$ cat src/rtl/muxn_pipe.sv
`default_nettype none
// ============================================================================
// Module      : muxn_pipe
// Description : Registered N-to-1 data multiplexer with a valid/ready
//               handshake on both sides. The selected word is captured at
//               acceptance into a two-entry buffer (main + skid), so every
//               output and in_ready come straight from flops, and the block
//               sustains one beat per cycle when downstream is always ready.
//               A select value >= N produces an all-zero word flagged by
//               out_err.
// Revision    : 1.0 - initial release
// ----------------------------------------------------------------------------
// Parameters
//   WIDTH     data width of each input and of the output (default 32)
//   N         number of data inputs, 2..16 (default 4)
//   SELW      select width, $clog2(N) (derived)
// Ports
//   clk       single clock, rising edge
//   reset_n   asynchronous active-low reset
//   in_data   flattened inputs, input k at [k*WIDTH +: WIDTH]
//   sel       input index, qualified by in_valid
//   in_valid  upstream offers in_data/sel
//   in_ready  block can accept this cycle (registered)
//   out_data  selected word (registered)
//   out_err   sel of this beat was >= N (registered)
//   out_valid out_data/out_err valid (registered)
//   out_ready downstream accepts
//   err_cnt   saturating count of out-of-range selects
// Configuration
//   MUXN_PIPE_ERRCNT_EN  when defined, err_cnt counts accepted out-of-range
//                        beats (saturating at 255); otherwise err_cnt is 0
//                        and no counter is built.
// ============================================================================
module muxn_pipe #(
  parameter  int WIDTH = 32,
  parameter  int N     = 4,
  localparam int SELW  = $clog2(N)
) (
  input  logic               clk,
  input  logic               reset_n,
  input  logic [N*WIDTH-1:0] in_data,
  input  logic [SELW-1:0]    sel,
  input  logic               in_valid,
  output logic               in_ready,
  output logic [WIDTH-1:0]   out_data,
  output logic               out_err,
  output logic               out_valid,
  input  logic               out_ready,
  output logic [7:0]         err_cnt
);

  // N expressed one bit wider than sel so the range compare cannot wrap.
  localparam logic [SELW:0] c_n_lim = (SELW + 1)'(N);

  logic [WIDTH-1:0] w_sel_data;
  logic             w_sel_err;
  logic             w_accept;
  logic             w_deliver;
  logic             w_skid_valid_nxt;

  logic             r_main_valid;
  logic [WIDTH-1:0] r_main_data;
  logic             r_main_err;
  logic             r_skid_valid;
  logic [WIDTH-1:0] r_skid_data;
  logic             r_skid_err;
  logic             r_in_ready;

  // Indices >= N match no input, leaving the word at zero for error beats.
  always_comb begin
    w_sel_data = '0;
    for (int k = 0; k < N; k++) begin
      if (sel == SELW'(k)) begin
        w_sel_data = in_data[k*WIDTH +: WIDTH];
      end
    end
  end

  assign w_sel_err = ({1'b0, sel} >= c_n_lim);
  assign w_accept  = in_valid && r_in_ready;
  assign w_deliver = r_main_valid && out_ready;

  // in_ready is only high while skid is empty, so an accepted beat never
  // meets a full skid. Skid ends up occupied only when main stays full and
  // either already held the skid beat or takes a new one.
  assign w_skid_valid_nxt = w_deliver ? 1'b0
                                      : (r_skid_valid || (w_accept && r_main_valid));

  always_ff @(posedge clk or negedge reset_n) begin
    if (!reset_n) begin
      r_main_valid <= 1'b0;
      r_main_data  <= '0;
      r_main_err   <= 1'b0;
      r_skid_valid <= 1'b0;
      r_skid_data  <= '0;
      r_skid_err   <= 1'b0;
      r_in_ready   <= 1'b0;
    end else begin
      if (w_deliver) begin
        if (r_skid_valid) begin
          // Skid beat is older than anything arriving now: promote it.
          r_main_data  <= r_skid_data;
          r_main_err   <= r_skid_err;
          r_skid_valid <= 1'b0;
        end else if (w_accept) begin
          r_main_data  <= w_sel_data;
          r_main_err   <= w_sel_err;
        end else begin
          r_main_valid <= 1'b0;
        end
      end else if (w_accept) begin
        if (!r_main_valid) begin
          r_main_valid <= 1'b1;
          r_main_data  <= w_sel_data;
          r_main_err   <= w_sel_err;
        end else begin
          r_skid_valid <= 1'b1;
          r_skid_data  <= w_sel_data;
          r_skid_err   <= w_sel_err;
        end
      end
      r_in_ready <= !w_skid_valid_nxt;
    end
  end

  assign in_ready  = r_in_ready;
  assign out_valid = r_main_valid;
  assign out_data  = r_main_data;
  assign out_err   = r_main_err;

`ifdef MUXN_PIPE_ERRCNT_EN
  logic [7:0] r_err_cnt;

  always_ff @(posedge clk or negedge reset_n) begin
    if (!reset_n) begin
      r_err_cnt <= 8'h00;
    end else if (w_accept && w_sel_err && (r_err_cnt != 8'hFF)) begin
      r_err_cnt <= r_err_cnt + 8'd1;
    end
  end

  assign err_cnt = r_err_cnt;
`else
  assign err_cnt = 8'h00;
`endif

endmodule
`default_nettype wire
$ cat config.mk
export PLATFORM = ihp-sg13g2
export DESIGN_NAME = muxn_pipe
export DESIGN_NICKNAME = d
export VERILOG_FILES = /design/src/rtl/muxn_pipe.sv
export SDC_FILE = /design/constraint.sdc
export NUM_CORES = 1
export LEC_CHECK = 0
export BUFFER_PORTS_ARGS = -buffer_cell sg13g2_buf_2
export CORE_MARGIN = 35
export CORE_UTILIZATION = 44
export DETAILED_ROUTE_END_ITERATION = 8
export GPL_ROUTABILITY_DRIVEN = 0
export PLACE_DENSITY = 0.89
export REMOVE_ABC_BUFFERS = 1
export SETUP_SLACK_MARGIN = 0.1
export SYNTH_ARGS = -nofsm -noshare
export SYNTH_HDL_FRONTEND = slang
export SYNTH_SLANG_ARGS = --single-unit
$ cat constraint.sdc
create_clock -name clk -period 0.9 [get_ports clk]
set_input_delay 0.18 -clock clk [delete_from_list [all_inputs] [get_ports clk]]
set_output_delay 0.18 -clock clk [all_outputs]
set_load 0.005 [all_outputs]
# Word-level counts from Yosys, hierarchy flattened
# Cells that the tools add are included.
# totals
reg_bits,68
word_cells,48
inputBits,134
output_inout_bits,43
# classes
muxes,22
n_reduce_logical,13
eq_ne,6
bitwise,1
# ops
cell,count
two-way mux 32 bit,9
two-way mux 1 bit,13
AND reduction 3 bit,3
"!= test 2 bit, second input constant",3
nonzero test 2 bit,3
"equality test 2 bit, second input constant",2
logical AND 1 bit,3
"equality test 2 x 1 -> 1 bit, second input constant",1
zero test 2 bit,1
AND reduction 2 bit,1
zero test 1 bit,1
logical OR 1 bit,1
inverter 1 bit,1

# Depth between registers and ports, before layout
# Gate-level depths: netlist (run 1).
# logic_depth
depth_word,8
ltp_mapped,6
mapped_depth_nobuf,4

# Least setup slack after synthesis (run 1)
# No wires, ideal clock.
# synth_path
path_kind,reg2reg
start,"reg r_in_ready, in the netlist in_ready"
end,reg r_skid_data[1]
arrival_ns,0.796
stages_incl_launch_ff,6
synth_period_minus_slack_ns,0.918
path_slack_ns,-0.018
setup_time_ns,0.122
required_ns,0.778
n_path_buf,1
cell_sequence,dfrbpq_1 -> and2_2 -> nand2_2 -> nor2_2 -> buf_8 -> mux2_1
# synth_between
elab_chain_cells,2
# synth_lines
item,line,rtl
"start, declared",67,logic r_in_ready;
"start signal, assigned",122,r_in_ready <= !w_skid_valid_nxt;
logical AND 1 bit,80,assign w_accept = in_valid && r_in_ready;
AND reduction 3 bit (no source line),n/a,
"end signal, assigned",118,r_skid_data <= w_sel_data;
"end, declared",65,logic [WIDTH-1:0] r_skid_data;
# No other way between the ends.
# A chain may end at the register's enable or synchronous reset.

# Worst setup path in the final report (run 1)
# layout_path
start,"reg r_main_valid, in the netlist out_valid"
end,reg r_skid_data[5]
# layout_between
elab_chain_cells,3
# layout_lines
item,line,rtl
"start, declared",61,logic r_main_valid;
"start signal, assigned",91,r_main_valid <= 1'b0;
"start signal, assigned",109,r_main_valid <= 1'b0;
"start signal, assigned",113,r_main_valid <= 1'b1;
logical AND 1 bit,81,assign w_deliver = r_main_valid && out_ready;
inverter 1 bit (no source line),n/a,
AND reduction 3 bit (no source line) *,n/a,
# Every way passes the cells marked *; elsewhere a longest branch is shown, timed or not.

==> results of run 1 <==
[critical path: stages, from the launching register on]
cell and delay [ns]:
dfrbpq_2 0.22, buf_2 0.10, nand2_2 0.06, nor2_2 0.10, buf_8 0.13, buf_1 0.08
mux2_1 0.16
[what timing repair did]
item	CTS	global route
pin swaps	56	13
gates resized for setup	24	20
setup buffers	22	26
hold buffers	0	0
endpoints found under the setup margin	86	98
[cell families (layout without fill, tap and decap cells)]
kind of cell / Yosys count / count (layout) / synth area share
AO/OA/AOI/OAI: 36 / 36 / 0.0617
buffers and inverters: 32 / 310 / 0.0557
flip-flops: 67 / 67 / 0.514
multiplexers: 64 / 64 / 0.282
other: 1 / 9 / 0.00114
AND/OR/NAND/NOR: 73 / 73 / 0.0855
[cell usage after synthesis (all sizes together) (2+ instances only)]
cell type / count / share of area
mux2: 32 / 0.091
and2: 2 / 0.0031
dfrbpq: 67 / 0.51
a22oi: 33 / 0.056
buf: 30 / 0.054
inv: 2 / 0.0017
nor2: 2 / 0.0028
nand2: 67 / 0.077
nand2b: 2 / 0.0028
mux4: 32 / 0.19
[power by group through the flow]
| stage | clock network, mW | logic, mW | registers, mW |
|---|---|---|---|
| 6_report | 2.26 | 0.579 | 4.02 |
| 3_5_place_dp | 0 | 0.571 | 4.06 |
| 5_1_grt | 2.42 | 0.614 | 4.01 |
| 4_1_cts | 2.28 | 0.572 | 4.02 |
| 2_1_floorplan | 0 | 0.191 | 4.06 |
| 3_3_place_gp | 0 | 0.547 | 4.06 |
[per-layer routing]
metal   vias up  track usage
Metal2     1464        0.182
Metal3       90        0.112
Metal5        -            0
Metal4        0      0.00514
Metal1     1645            -
[per-stage QoR]
step | TNS (ns) | instances | setup slack, ns | util | total power [mW]
floorplan | -30.20 | 251 | -0.569 | - | 4.25
global placement | -3.38 | 481 | -0.101 | 0.602 | 4.61
detailed placement | -4.27 | 481 | -0.148 | 0.602 | 4.63
CTS | -1.94 | 533 | -0.0519 | 0.662 | 6.87
global route | -4.68 | 559 | -0.119 | 0.687 | 7.04
finish | -1.65 | 559 | -0.0683 | 0.687 | 6.85
[cell type report]
type,count,area (um2)
fillers,612,4400
tie cells,9,65.3
clock inverters,13,70.8
inverters,2,10.9
flip-flops and latches,67,3300
repair buffers,278,3060
clock buffers,17,392
multi-input cells,173,2760
[flip-flops by register name (all words and copies together), names as in the netlist]
name,cells
in_ready,1
out_data,32
out_valid,1
r_skid_data,32
r_skid_valid,1
[worst min-delay path by stage]
| stage | endpoint | slack [ns] | depth (start not counted) | startpoint |
|---|---|---|---|---|
| after floorplan | in_ready | 0.28 | 0 | reset_n |
| after global placement | out_data[19] | 0.31 | 2 | r_skid_data[19] |
| after detailed placement | r_skid_data[14] | 0.31 | 1 | r_skid_data[14] |
| after CTS | r_skid_valid | 0.05 | 2 | out_ready |
| after global routing | r_skid_valid | 0.08 | 2 | out_ready |
| final | r_skid_valid | 0.09 | 2 | out_ready |
==> run metrics, run 1 <==
Die X-Extent approximately 190 um; period utilization 1.08; type of origin of the critical path flop; slack of the worst reg-to-reg path -0.07 ns; clock input transition at the sequential cells of the worst setup and hold paths 0.03 ns; worst path arrival time approximately 1.2 ns; net switching power approximately 1.1 mW; wire length per cell after detailed routing between 30 and 40 um; half-perimeter wire length of the detailed placement result 16.7 mm; cell count after synthesis about 270; Routed Metal2 length between 10 and 15 mm; failing checks fanout limit, setup timing; Peak VDD IR 17.4 mV; count of distinct cell types in the synthesized netlist 20; drc violations 0; CTS tree built; worst endpoint required time 1.11 ns; Slew @ Worst Pin around 0.23 ns; Max-cap violations 0; Iteration-0 DRC Markers 160; min cycle time layout roughly 0.97 ns; global-route wire length before repair approximately 28 mm; final standard cell area without fillers between 0.009 and 0.01 mm2; sequential fraction of the synthesis area 0.514; max-fanout violation count 1; fraction of final layout cells sized beyond drive strength 1 0.453; number of cells traversed by the worst register-to-register path 6; CTS HTree Levels 4; maximum number of pins on one net before global-route repair 17; capturing element of the worst setup path r_skid_data[5]; Hold Path Class in2reg; number of hold violations in the final report 0; Die Y-Extent approximately 190 um; reg-to-reg endpoint r_skid_data[5]; full die area approximately 0.036 mm2; synthesized area 0.00639 mm2; net count of the finished layout 682; largest clock skew in the final design between 0.002 and 0.003 ns; post-detailed-routing wire length around 21 mm; Port Buffer Count around 170; worst reg2reg path startpoint out_valid; placeable core region between 0.01 and 0.015 mm2; final critical-path setup slack -0.0683 ns; final count of pins violating max slew 0; flop and latch count out of synthesis 67; worst setup path category reg2reg; CTS Buf Count 17; total overflow reported by the global router 0; commonest register cell after synthesis dfrbpq_1; latest clock arrival within the worst-skew pair roughly 0.33 ns; cell area after placement around 0.0085 mm2; final hold slack a little under 0.09 ns; number of global-route vias before repair ~3300; count of antenna-violating nets left after detailed routing 0; unrepaired setup endpoints after global routing yes; internal power summed over all cells around 5.8 mW; Area Growth Syn to Fin 51.2%; overall track demand over capacity in global routing 0.0727; most common cell after layout, fill and taps aside buf_2; Metal3 routed wirelength 8.59 mm; highest routing layer actually used Metal4; effective utilization at floorplan 0.454; Post-Synthesis Mean Instance Area about 23 um2; number of placement rows 31; worst-case clock buffer depth 2; Metal4 Wirelength ~730 um; Clock Tree Root buf_4; Yosys warnings 1; Crit Path Max Fanout 8; clock group share of total power 0.329; part of the total power dissipated in combinational logic 0.084; Setup violations, final just over 40; net switching share of the total power 0.160; pwr/cell area about 700 mW/mm2; number of diodes 0; detail-routed via count per cell roughly 5.7; number of sinks handled by clock tree synthesis 67; tap cell instance count 0; sort of element at the end of the critical path flop; Max Fclk 1.03 GHz; worst rel slew slack 0.910; initial antenna violation count 0; Crit. Startpoint out_valid; relative contribution of sequential cells to total power 0.586; commonest non-fill, non-tap cells in the layout buf_2, nand2_1, buf_1, dfrbpq_1, buf_8; leakage power summed over all cells 370 nW; via count about 3200; result of the run complete, but fails checks; Pre-antenna DRT Iters 4; count of boundary I/O pins between 150 and 200
(Power assumes the default switching activity.)
==> inputs of run 2 (changes only) <==
--- a/config.mk
+++ b/config.mk
@@ -5,12 +5,12 @@
 export SDC_FILE = /design/constraint.sdc
 export NUM_CORES = 1
 export LEC_CHECK = 0
-export BUFFER_PORTS_ARGS = -buffer_cell sg13g2_buf_2
 export CORE_MARGIN = 35
-export CORE_UTILIZATION = 44
+export CORE_UTILIZATION = 52
 export DETAILED_ROUTE_END_ITERATION = 8
+export DONT_BUFFER_PORTS = 1
 export GPL_ROUTABILITY_DRIVEN = 0
-export PLACE_DENSITY = 0.89
+export PLACE_DENSITY = 0.84
 export REMOVE_ABC_BUFFERS = 1
 export SETUP_SLACK_MARGIN = 0.1
 export SYNTH_ARGS = -nofsm -noshare
==> run 2 against run 1 <==
Against the previous run:
- combinational power shrank 60%
- design area shrank 22%
- worst setup slack gained 0.040 ns
- power shrank 5.7%
- the flow finishes with violations (hold timing, fanout limit, setup timing)
- via count shrank 27%
- highest routed layer unchanged
==> run metrics, run 2 (same netlist as run 1, synthesis figures left out) <==
initial antenna violation count 0 (unchanged); cell at the slowest stage of the critical path dfrbpq_2; Pwr Total 6.47 mW (-5.7%); most used cell, CP nand2_1; cell area after placement 0.00656 mm2 (-22%); worst rel slew slack 0.925 (+0.0150); detail-routed via count per cell 7.20 (+26%); Max-cap violations 0 (unchanged); tap cell instance count 0 (unchanged); post-detailed-routing wire length 17.0 mm (-18%); overall track demand over capacity in global routing 0.0675 (-0.00524); internal power summed over all cells 5.56 mW (-3.4%); Max Fclk 1.08 GHz (+4.3%); maximum number of pins on one net before global-route repair 68 (+51); CTS HTree Levels 4 (unchanged); net count of the finished layout 447 (-34%); wire length per cell after detailed routing 52.4 um (+42%); clock input transition at the sequential cells of the worst setup and hold paths 0.03 ns (about the same); Crit Path Max Fanout 8 (unchanged); count of placed standard cells in the final layout, fillers left out 324 (-42%); Peak VDD IR 15.1 mV (-14%); final count of pins violating max slew 0 (unchanged); final hold slack -0.0450 ns (-0.133 ns); via count 2332 (-27%); count of antenna-violating nets left after detailed routing 0 (unchanged); Die X-Extent 181 um (-5.1%); full die area 0.0327 mm2 (-9.9%); final standard cell area without fillers 0.00755 mm2 (-22%); Port Buffer Count 0 (-100%); Crit. Startpoint out_valid; commonest non-fill, non-tap cells in the layout dfrbpq_1, nand2_1, a22oi_1, mux4_1, buf_8; half-perimeter wire length of the detailed placement result 13.2 mm (-21%); placeable core region 0.0117 mm2 (-17%); total overflow reported by the global router 0 (unchanged); number of placement rows 28 (-9.7%); failing checks hold timing, fanout limit, setup timing; number of diodes 0 (unchanged); worst reg2reg path startpoint out_valid; type of origin of the critical path flop; effective utilization at floorplan 0.547 (+0.0924); count of boundary I/O pins 177 (unchanged); slack of the worst reg-to-reg path -0.03 ns (+0.04 ns); number of cells after detailed placement 276 (-43%); number of buffers inserted for hold repair after clock tree synthesis 1 (+1); net switching share of the total power 0.140 (-0.0202); CTS Buf Count 17 (unchanged); Die Y-Extent 181 um (-5.1%); number of global-route vias before repair 2574 (-23%); latest clock arrival within the worst-skew pair 0.33 ns (about the same); unrepaired setup endpoints after global routing yes; relative contribution of sequential cells to total power 0.622 (+0.036); worst endpoint required time 1.12 ns (about the same); pwr/cell area 856 mW/mm2 (+21%); reg-to-reg endpoint out_data[5]; Setup violations, final 39 (-4.9%); maximum cell stage delay along the critical path 0.21 ns (about the same); CTS tree built; Area Growth Syn to Fin 18.2%; cells traversed along the worst timing path buf_1 > nand2_1 > nor2_2 > buf_2 > buf_8 > a22oi_1 > nand2_1; number of cells traversed by the worst register-to-register path 7 (+1); worst path arrival time 1.14 ns (-0.04 ns); drc violations 0 (unchanged); result of the run complete, but fails checks; largest clock skew in the final design 0.00321 ns (+0.000316 ns); leakage power summed over all cells 330 nW (-11%); final critical-path setup slack -0.0288 ns (+0.0395 ns); Clock Tree Root buf_4; most common cell after layout, fill and taps aside dfrbpq_1; sort of element at the end of the critical path flop; global-route wire length before repair 23.1 mm (-18%); clock group share of total power 0.343 (+0.014); min cycle time layout 0.929 ns (-0.0395 ns); net switching power 905 uW (-18%); worst-case clock buffer depth 2 (unchanged); number of hold violations in the final report 67 (+67); Slew @ Worst Pin 0.189 ns (-0.0375 ns); Pre-antenna DRT Iters 4 (unchanged); Iteration-0 DRC Markers 139 (-13%); max-fanout violation count 1 (unchanged); number of sinks handled by clock tree synthesis 67 (unchanged); period utilization 1.03 (-0.0439); worst setup path category reg2reg; Hold Path Class in2async; part of the total power dissipated in combinational logic 0.036 (-0.048); fraction of final layout cells sized beyond drive strength 1 0.253 (-0.200)
==> run 2: changes by cell type in the layout (fill, tap and decap cells not counted), moves of 5 or more <==
| cell | delta |
|---|---|
| buf_1 | -50 |
| buf_16 | +6 |
| buf_2 | -164 |
| buf_4 | -5 |
| buf_8 | -23 |
| dfrbpq_1 | +9 |
| dfrbpq_2 | -9 |
| nand2_1 | -25 |
| nand2_2 | +25 |
==> run 2: worst max path at each step <==
| stage | slack (ns) | end | cells after the start |
|---|---|---|---|
| final | -0.03 | out_data[5] | 7 |
| after global routing | -0.06 | out_data[18] | 8 |
| after CTS | -0.02 | r_skid_data[26] | 6 |
| after detailed placement | -0.04 | out_data[25] | 6 |
| after global placement | -0.01 | r_skid_data[19] | 6 |
| after floorplan | -0.57 | out_data[0] | 4 |
==> run 2: cell type report <==
cell class | count | area (um2)
flip-flops and latches | 67 | 3290
repair buffers | 43 | 882
tie cells | 9 | 65.3
multi-input cells | 173 | 2850
fillers | 506 | 4130
clock inverters | 13 | 70.8
clock buffers | 17 | 392
inverters | 2 | 10.9
==> run 2: power by group through the flow <==
| stage | Clock [mW] | Combinational, mW | Sequential [mW] |
|---|---|---|---|
| 6_report | 2.22 | 0.230 | 4.02 |
| 5_1_grt | 2.38 | 0.242 | 4.01 |
| 4_1_cts | 2.26 | 0.216 | 4.02 |
| 3_5_place_dp | 0 | 0.211 | 4.06 |
| 3_3_place_gp | 0 | 0.211 | 4.06 |
| 2_1_floorplan | 0 | 0.191 | 4.06 |
==> run 2: critical path: cells and delay by family (launching register included) <==
family | cells | cell delay [ns]
AOI/OAI and AO/OA | 1 | 0.07
buffers and inverters | 3 | 0.31
DFF | 1 | 0.21
and+or+nand+nor | 3 | 0.22
==> run 2: through the flow <==
step	hold WS (ns)	setup WS, ns	TNS, ns	util
final	-0.0450	-0.0288	-0.424	0.646
after global routing	-0.0439	-0.0641	-2.69	0.646
after CTS	-0.0156	-0.0192	-0.242	0.628
after detailed placement	0.308	-0.0433	-1.46	0.562
after global placement	0.291	-0.0106	-0.0557	0.562
after floorplan	0.277	-0.569	-30.20	-
==> run 2: routing by layer <==
layer / global-route usage / wire (um)
Metal2: 0.159 / 8640
Metal3: 0.115 / 8160
Metal4: 0 / 183
Metal5: 0 / 0
==> run 2: repair_timing <==
item / in CTS / in global routing
pin swaps: 34 / 5
setup buffers: 15 / 2
hold endpoints to repair: 28 / 40
endpoints found under the setup margin: 66 / 66
gates resized for setup: 22 / 33
==> inputs of run 3 (changes only) <==
--- a/config.mk
+++ b/config.mk
@@ -5,14 +5,14 @@
 export SDC_FILE = /design/constraint.sdc
 export NUM_CORES = 1
 export LEC_CHECK = 0
+export ABC_AREA = 1
 export CORE_MARGIN = 35
 export CORE_UTILIZATION = 52
 export DETAILED_ROUTE_END_ITERATION = 8
 export DONT_BUFFER_PORTS = 1
 export GPL_ROUTABILITY_DRIVEN = 0
-export PLACE_DENSITY = 0.84
+export PLACE_DENSITY = 0.83
 export REMOVE_ABC_BUFFERS = 1
-export SETUP_SLACK_MARGIN = 0.1
 export SYNTH_ARGS = -nofsm -noshare
 export SYNTH_HDL_FRONTEND = slang
 export SYNTH_SLANG_ARGS = --single-unit
==> run 3 against run 2 <==
Against the previous run:
- the run ends with hold timing, fanout limit unresolved
- register-to-register slack gained 0.04 ns
- die area increased by 17%
- worst setup slack better by 0.035 ns
- global-route usage increased by 0.46 points
- count of clock-buffer cells in the layout is the same
- clock power is 2% higher
- via count is 65% higher
- synthesized area up 28%
- maximum frequency is 3.9% higher
- critical path type unchanged
==> run metrics, run 3 <==
result of the run complete, but fails checks; failing checks hold timing, fanout limit; pwr/cell area 1290 mW/mm2 (+51%); Die X-Extent 196 um (+8.1%); maximum cell stage delay along the critical path 0.19 ns (-0.02 ns); synthesized area 0.00819 mm2 (+28%); count of antenna-violating nets left after detailed routing 0 (unchanged); CTS Buf Count 17 (unchanged); largest clock skew in the final design 0.00283 ns (-0.000379 ns); initial antenna violation count 0 (unchanged); via count 3847 (+65%); drc violations 0 (unchanged); fraction of final layout cells sized beyond drive strength 1 0.261 (+0.00829); Pre-antenna DRT Iters 4 (unchanged); Setup violations, final 0 (-100%); Crit. Startpoint in_ready; Max Fclk 1.12 GHz (+3.9%); cells taking the most area after synthesis dfrbpq_1, nor2b_1, nand2_1; wire length per cell after detailed routing 32.0 um (-39%); post-detailed-routing wire length 21.8 mm (+28%); effective utilization at floorplan 0.541 (-0.00619); Die Y-Extent 196 um (+8.1%); period utilization 0.993 (-0.0391); clock input transition at the sequential cells of the worst setup and hold paths 0.03 ns (about the same); Clock Tree Root buf_4; worst rel slew slack 0.925 (about the same); commonest non-fill, non-tap cells in the layout nor2b_1, nand2_2, nand2_1, dfrbpq_1, nor2_1; net count of the finished layout 804 (+80%); number of hold violations in the final report 24 (-64%); max-fanout violation count 2 (+1); CTS tree built; min cycle time layout 0.894 ns (-0.0352 ns); worst setup path category reg2reg; Synth top cells by count nor2b_1, nand2_1, nand2_2; most frequent cell after synthesis nor2b_1; Hold Path Class in2async; final count of pins violating max slew 0 (unchanged); cell at the slowest stage of the critical path dfrbpq_1; global-route wire length before repair 30.9 mm (+34%); Peak VDD IR 22.6 mV (+50%); Crit Path Max Fanout 7 (-1); Slew @ Worst Pin 0.189 ns (+0.000191 ns); Metal3 routed wirelength 9.44 mm (+16%); sequential fraction of the synthesis area 0.401 (-0.113); leakage power summed over all cells 431 nW (+31%); number of diodes 0 (unchanged); sort of element at the end of the critical path flop; Area Growth Syn to Fin 14.6%; Metal4 Wirelength 771 um (+320%); count of boundary I/O pins 177 (unchanged); placeable core region 0.0152 mm2 (+30%); number of buffers and inverters on the critical path 3 (unchanged); most common cell after layout, fill and taps aside nor2b_1; Routed Metal2 length 11.6 mm (+34%); worst-case clock buffer depth 2 (unchanged); Post-Synthesis Mean Instance Area 13.4 um2 (-43%); worst reg2reg path startpoint in_ready; cells traversed along the worst timing path nand2_2 > inv_2 > and3_2 > buf_8 > buf_2 > nand2_1 > nand2_1; highest routing layer actually used Metal4; full die area 0.0382 mm2 (+17%); count of distinct cell types in the synthesized netlist 19 (-5.0%); dominant cell type by area after synthesis dfrbpq_1; final hold slack -0.0384 ns (+0.00660 ns); cell count after synthesis 611 (+120%); unrepaired setup endpoints after global routing yes; half-perimeter wire length of the detailed placement result 17.1 mm (+29%); share of the core filled with cells in the final layout 0.620 (-0.0268); tap cell instance count 0 (unchanged); commonest register cell after synthesis dfrbpq_1; Max-cap violations 0 (unchanged); detail-routed via count per cell 5.65 (-22%); latest clock arrival within the worst-skew pair 0.33 ns (about the same); number of placement rows 32 (+14%); worst endpoint required time 1.11 ns (about the same); Yosys warnings 1 (unchanged); type of origin of the critical path flop; most used cell, CP nand2_1; total overflow reported by the global router 0 (unchanged); worst path arrival time 1.10 ns (-0.04 ns); maximum number of pins on one net before global-route repair 62 (-8.8%); overall track demand over capacity in global routing 0.0721 (+0.00462); number of sinks handled by clock tree synthesis 67 (unchanged); CTS HTree Levels 4 (unchanged); CP top delay family simple AND/OR/NAND/NOR gates; Yosys top cell area share 0.401 (-0.113); Iteration-0 DRC Markers 221 (+59%); number of global-route vias before repair 3938 (+53%); Port Buffer Count 0 (unchanged); flop and latch count out of synthesis 67 (unchanged)
## run 3: cell types whose count changed in the layout (fill, tap and decap cells not counted), sizes merged, moves of 30 or more
cell	change
buf	+30
nor2b	+129
nor3	+32
nor2	+63
mux2	-32
a22oi	-33
inv	+35
nand2	+133
a21oi	+31
mux4	-32
## run 3: final cells by class
type | count | area, um2
tie cells | 9 | 65.3
clock inverters | 13 | 70.8
fillers | 786 | 5760
repair buffers | 75 | 1160
clock buffers | 17 | 392
multi-input cells | 463 | 4190
inverters | 37 | 232
flip-flops and latches | 67 | 3290
## run 3: worst paths after layout
path | cells past startpoint | slack [ns] | endpoint
max reg2reg | 7 | 0.006 | out_data[12]
max | 7 | 0.006 | out_data[12]
min in group clk | 3 | 0.09 | out_valid
max in group asynchronous | 1 | 0.40 | out_data[22]
min reg2reg | 2 | 0.29 | r_skid_data[28]
min | 0 | -0.04 | r_skid_data[26]
## run 3: cells by family after synthesis
| group | share of synthesized area |
|---|---|
| simple gates | 0.453 |
| buf+inv | 0.109 |
| flops | 0.401 |
| compound gates | 0.0365 |
| other cells | 0.000886 |
## run 3: per-stage QoR
step / setup slack [ns] / setup TNS, ns / total power [mW] / area, um2 / std cells
6_report: 0.00642 / 0 / 12.1 / 9390 / 681
5_1_grt: -0.0364 / -0.858 / 12.7 / 9390 / 681
4_1_cts: -0.0206 / -0.154 / 11.4 / 8660 / 653
3_5_place_dp: -0.0491 / -0.714 / 9.14 / 8160 / 621
3_3_place_gp: 0.00991 / 0 / 9.00 / 8160 / 621
2_1_floorplan: -0.412 / -22.24 / 7.95 / 7580 / 576
## run 3: worst register-to-register path: stages, from the launching register on
cell,delay (ns)
dfrbpq_1,0.19
nand2_2,0.10
inv_2,0.04
and3_2,0.16
buf_8,0.10
buf_2,0.08
nand2_1,0.06
nand2_1,0.05
## run 3: per-layer routing
metal / track usage / vias to the layer above
Metal3: 0.116 / 97
Metal5: 0 / -
Metal2: 0.175 / 1730
Metal1: - / 2020
Metal4: 0.00380 / 0
## run 3: what timing repair did
| item | CTS | global route |
|---|---|---|
| hold buffers | 2 | 2 |
| setup buffers | 0 | 26 |
| setup endpoints to repair | 28 | 51 |
| gates resized for setup | 2 | 67 |
| pin swaps | 1 | 28 |
| endpoints found under the hold margin | 9 | 3 |
## run 3: report_power, final
group | switching, mW | internal (mW)
Sequential | 0.668 | 5.78
Clock | 0.884 | 1.38
Combinational | 1.48 | 1.95
Total | 3.03 | 9.11
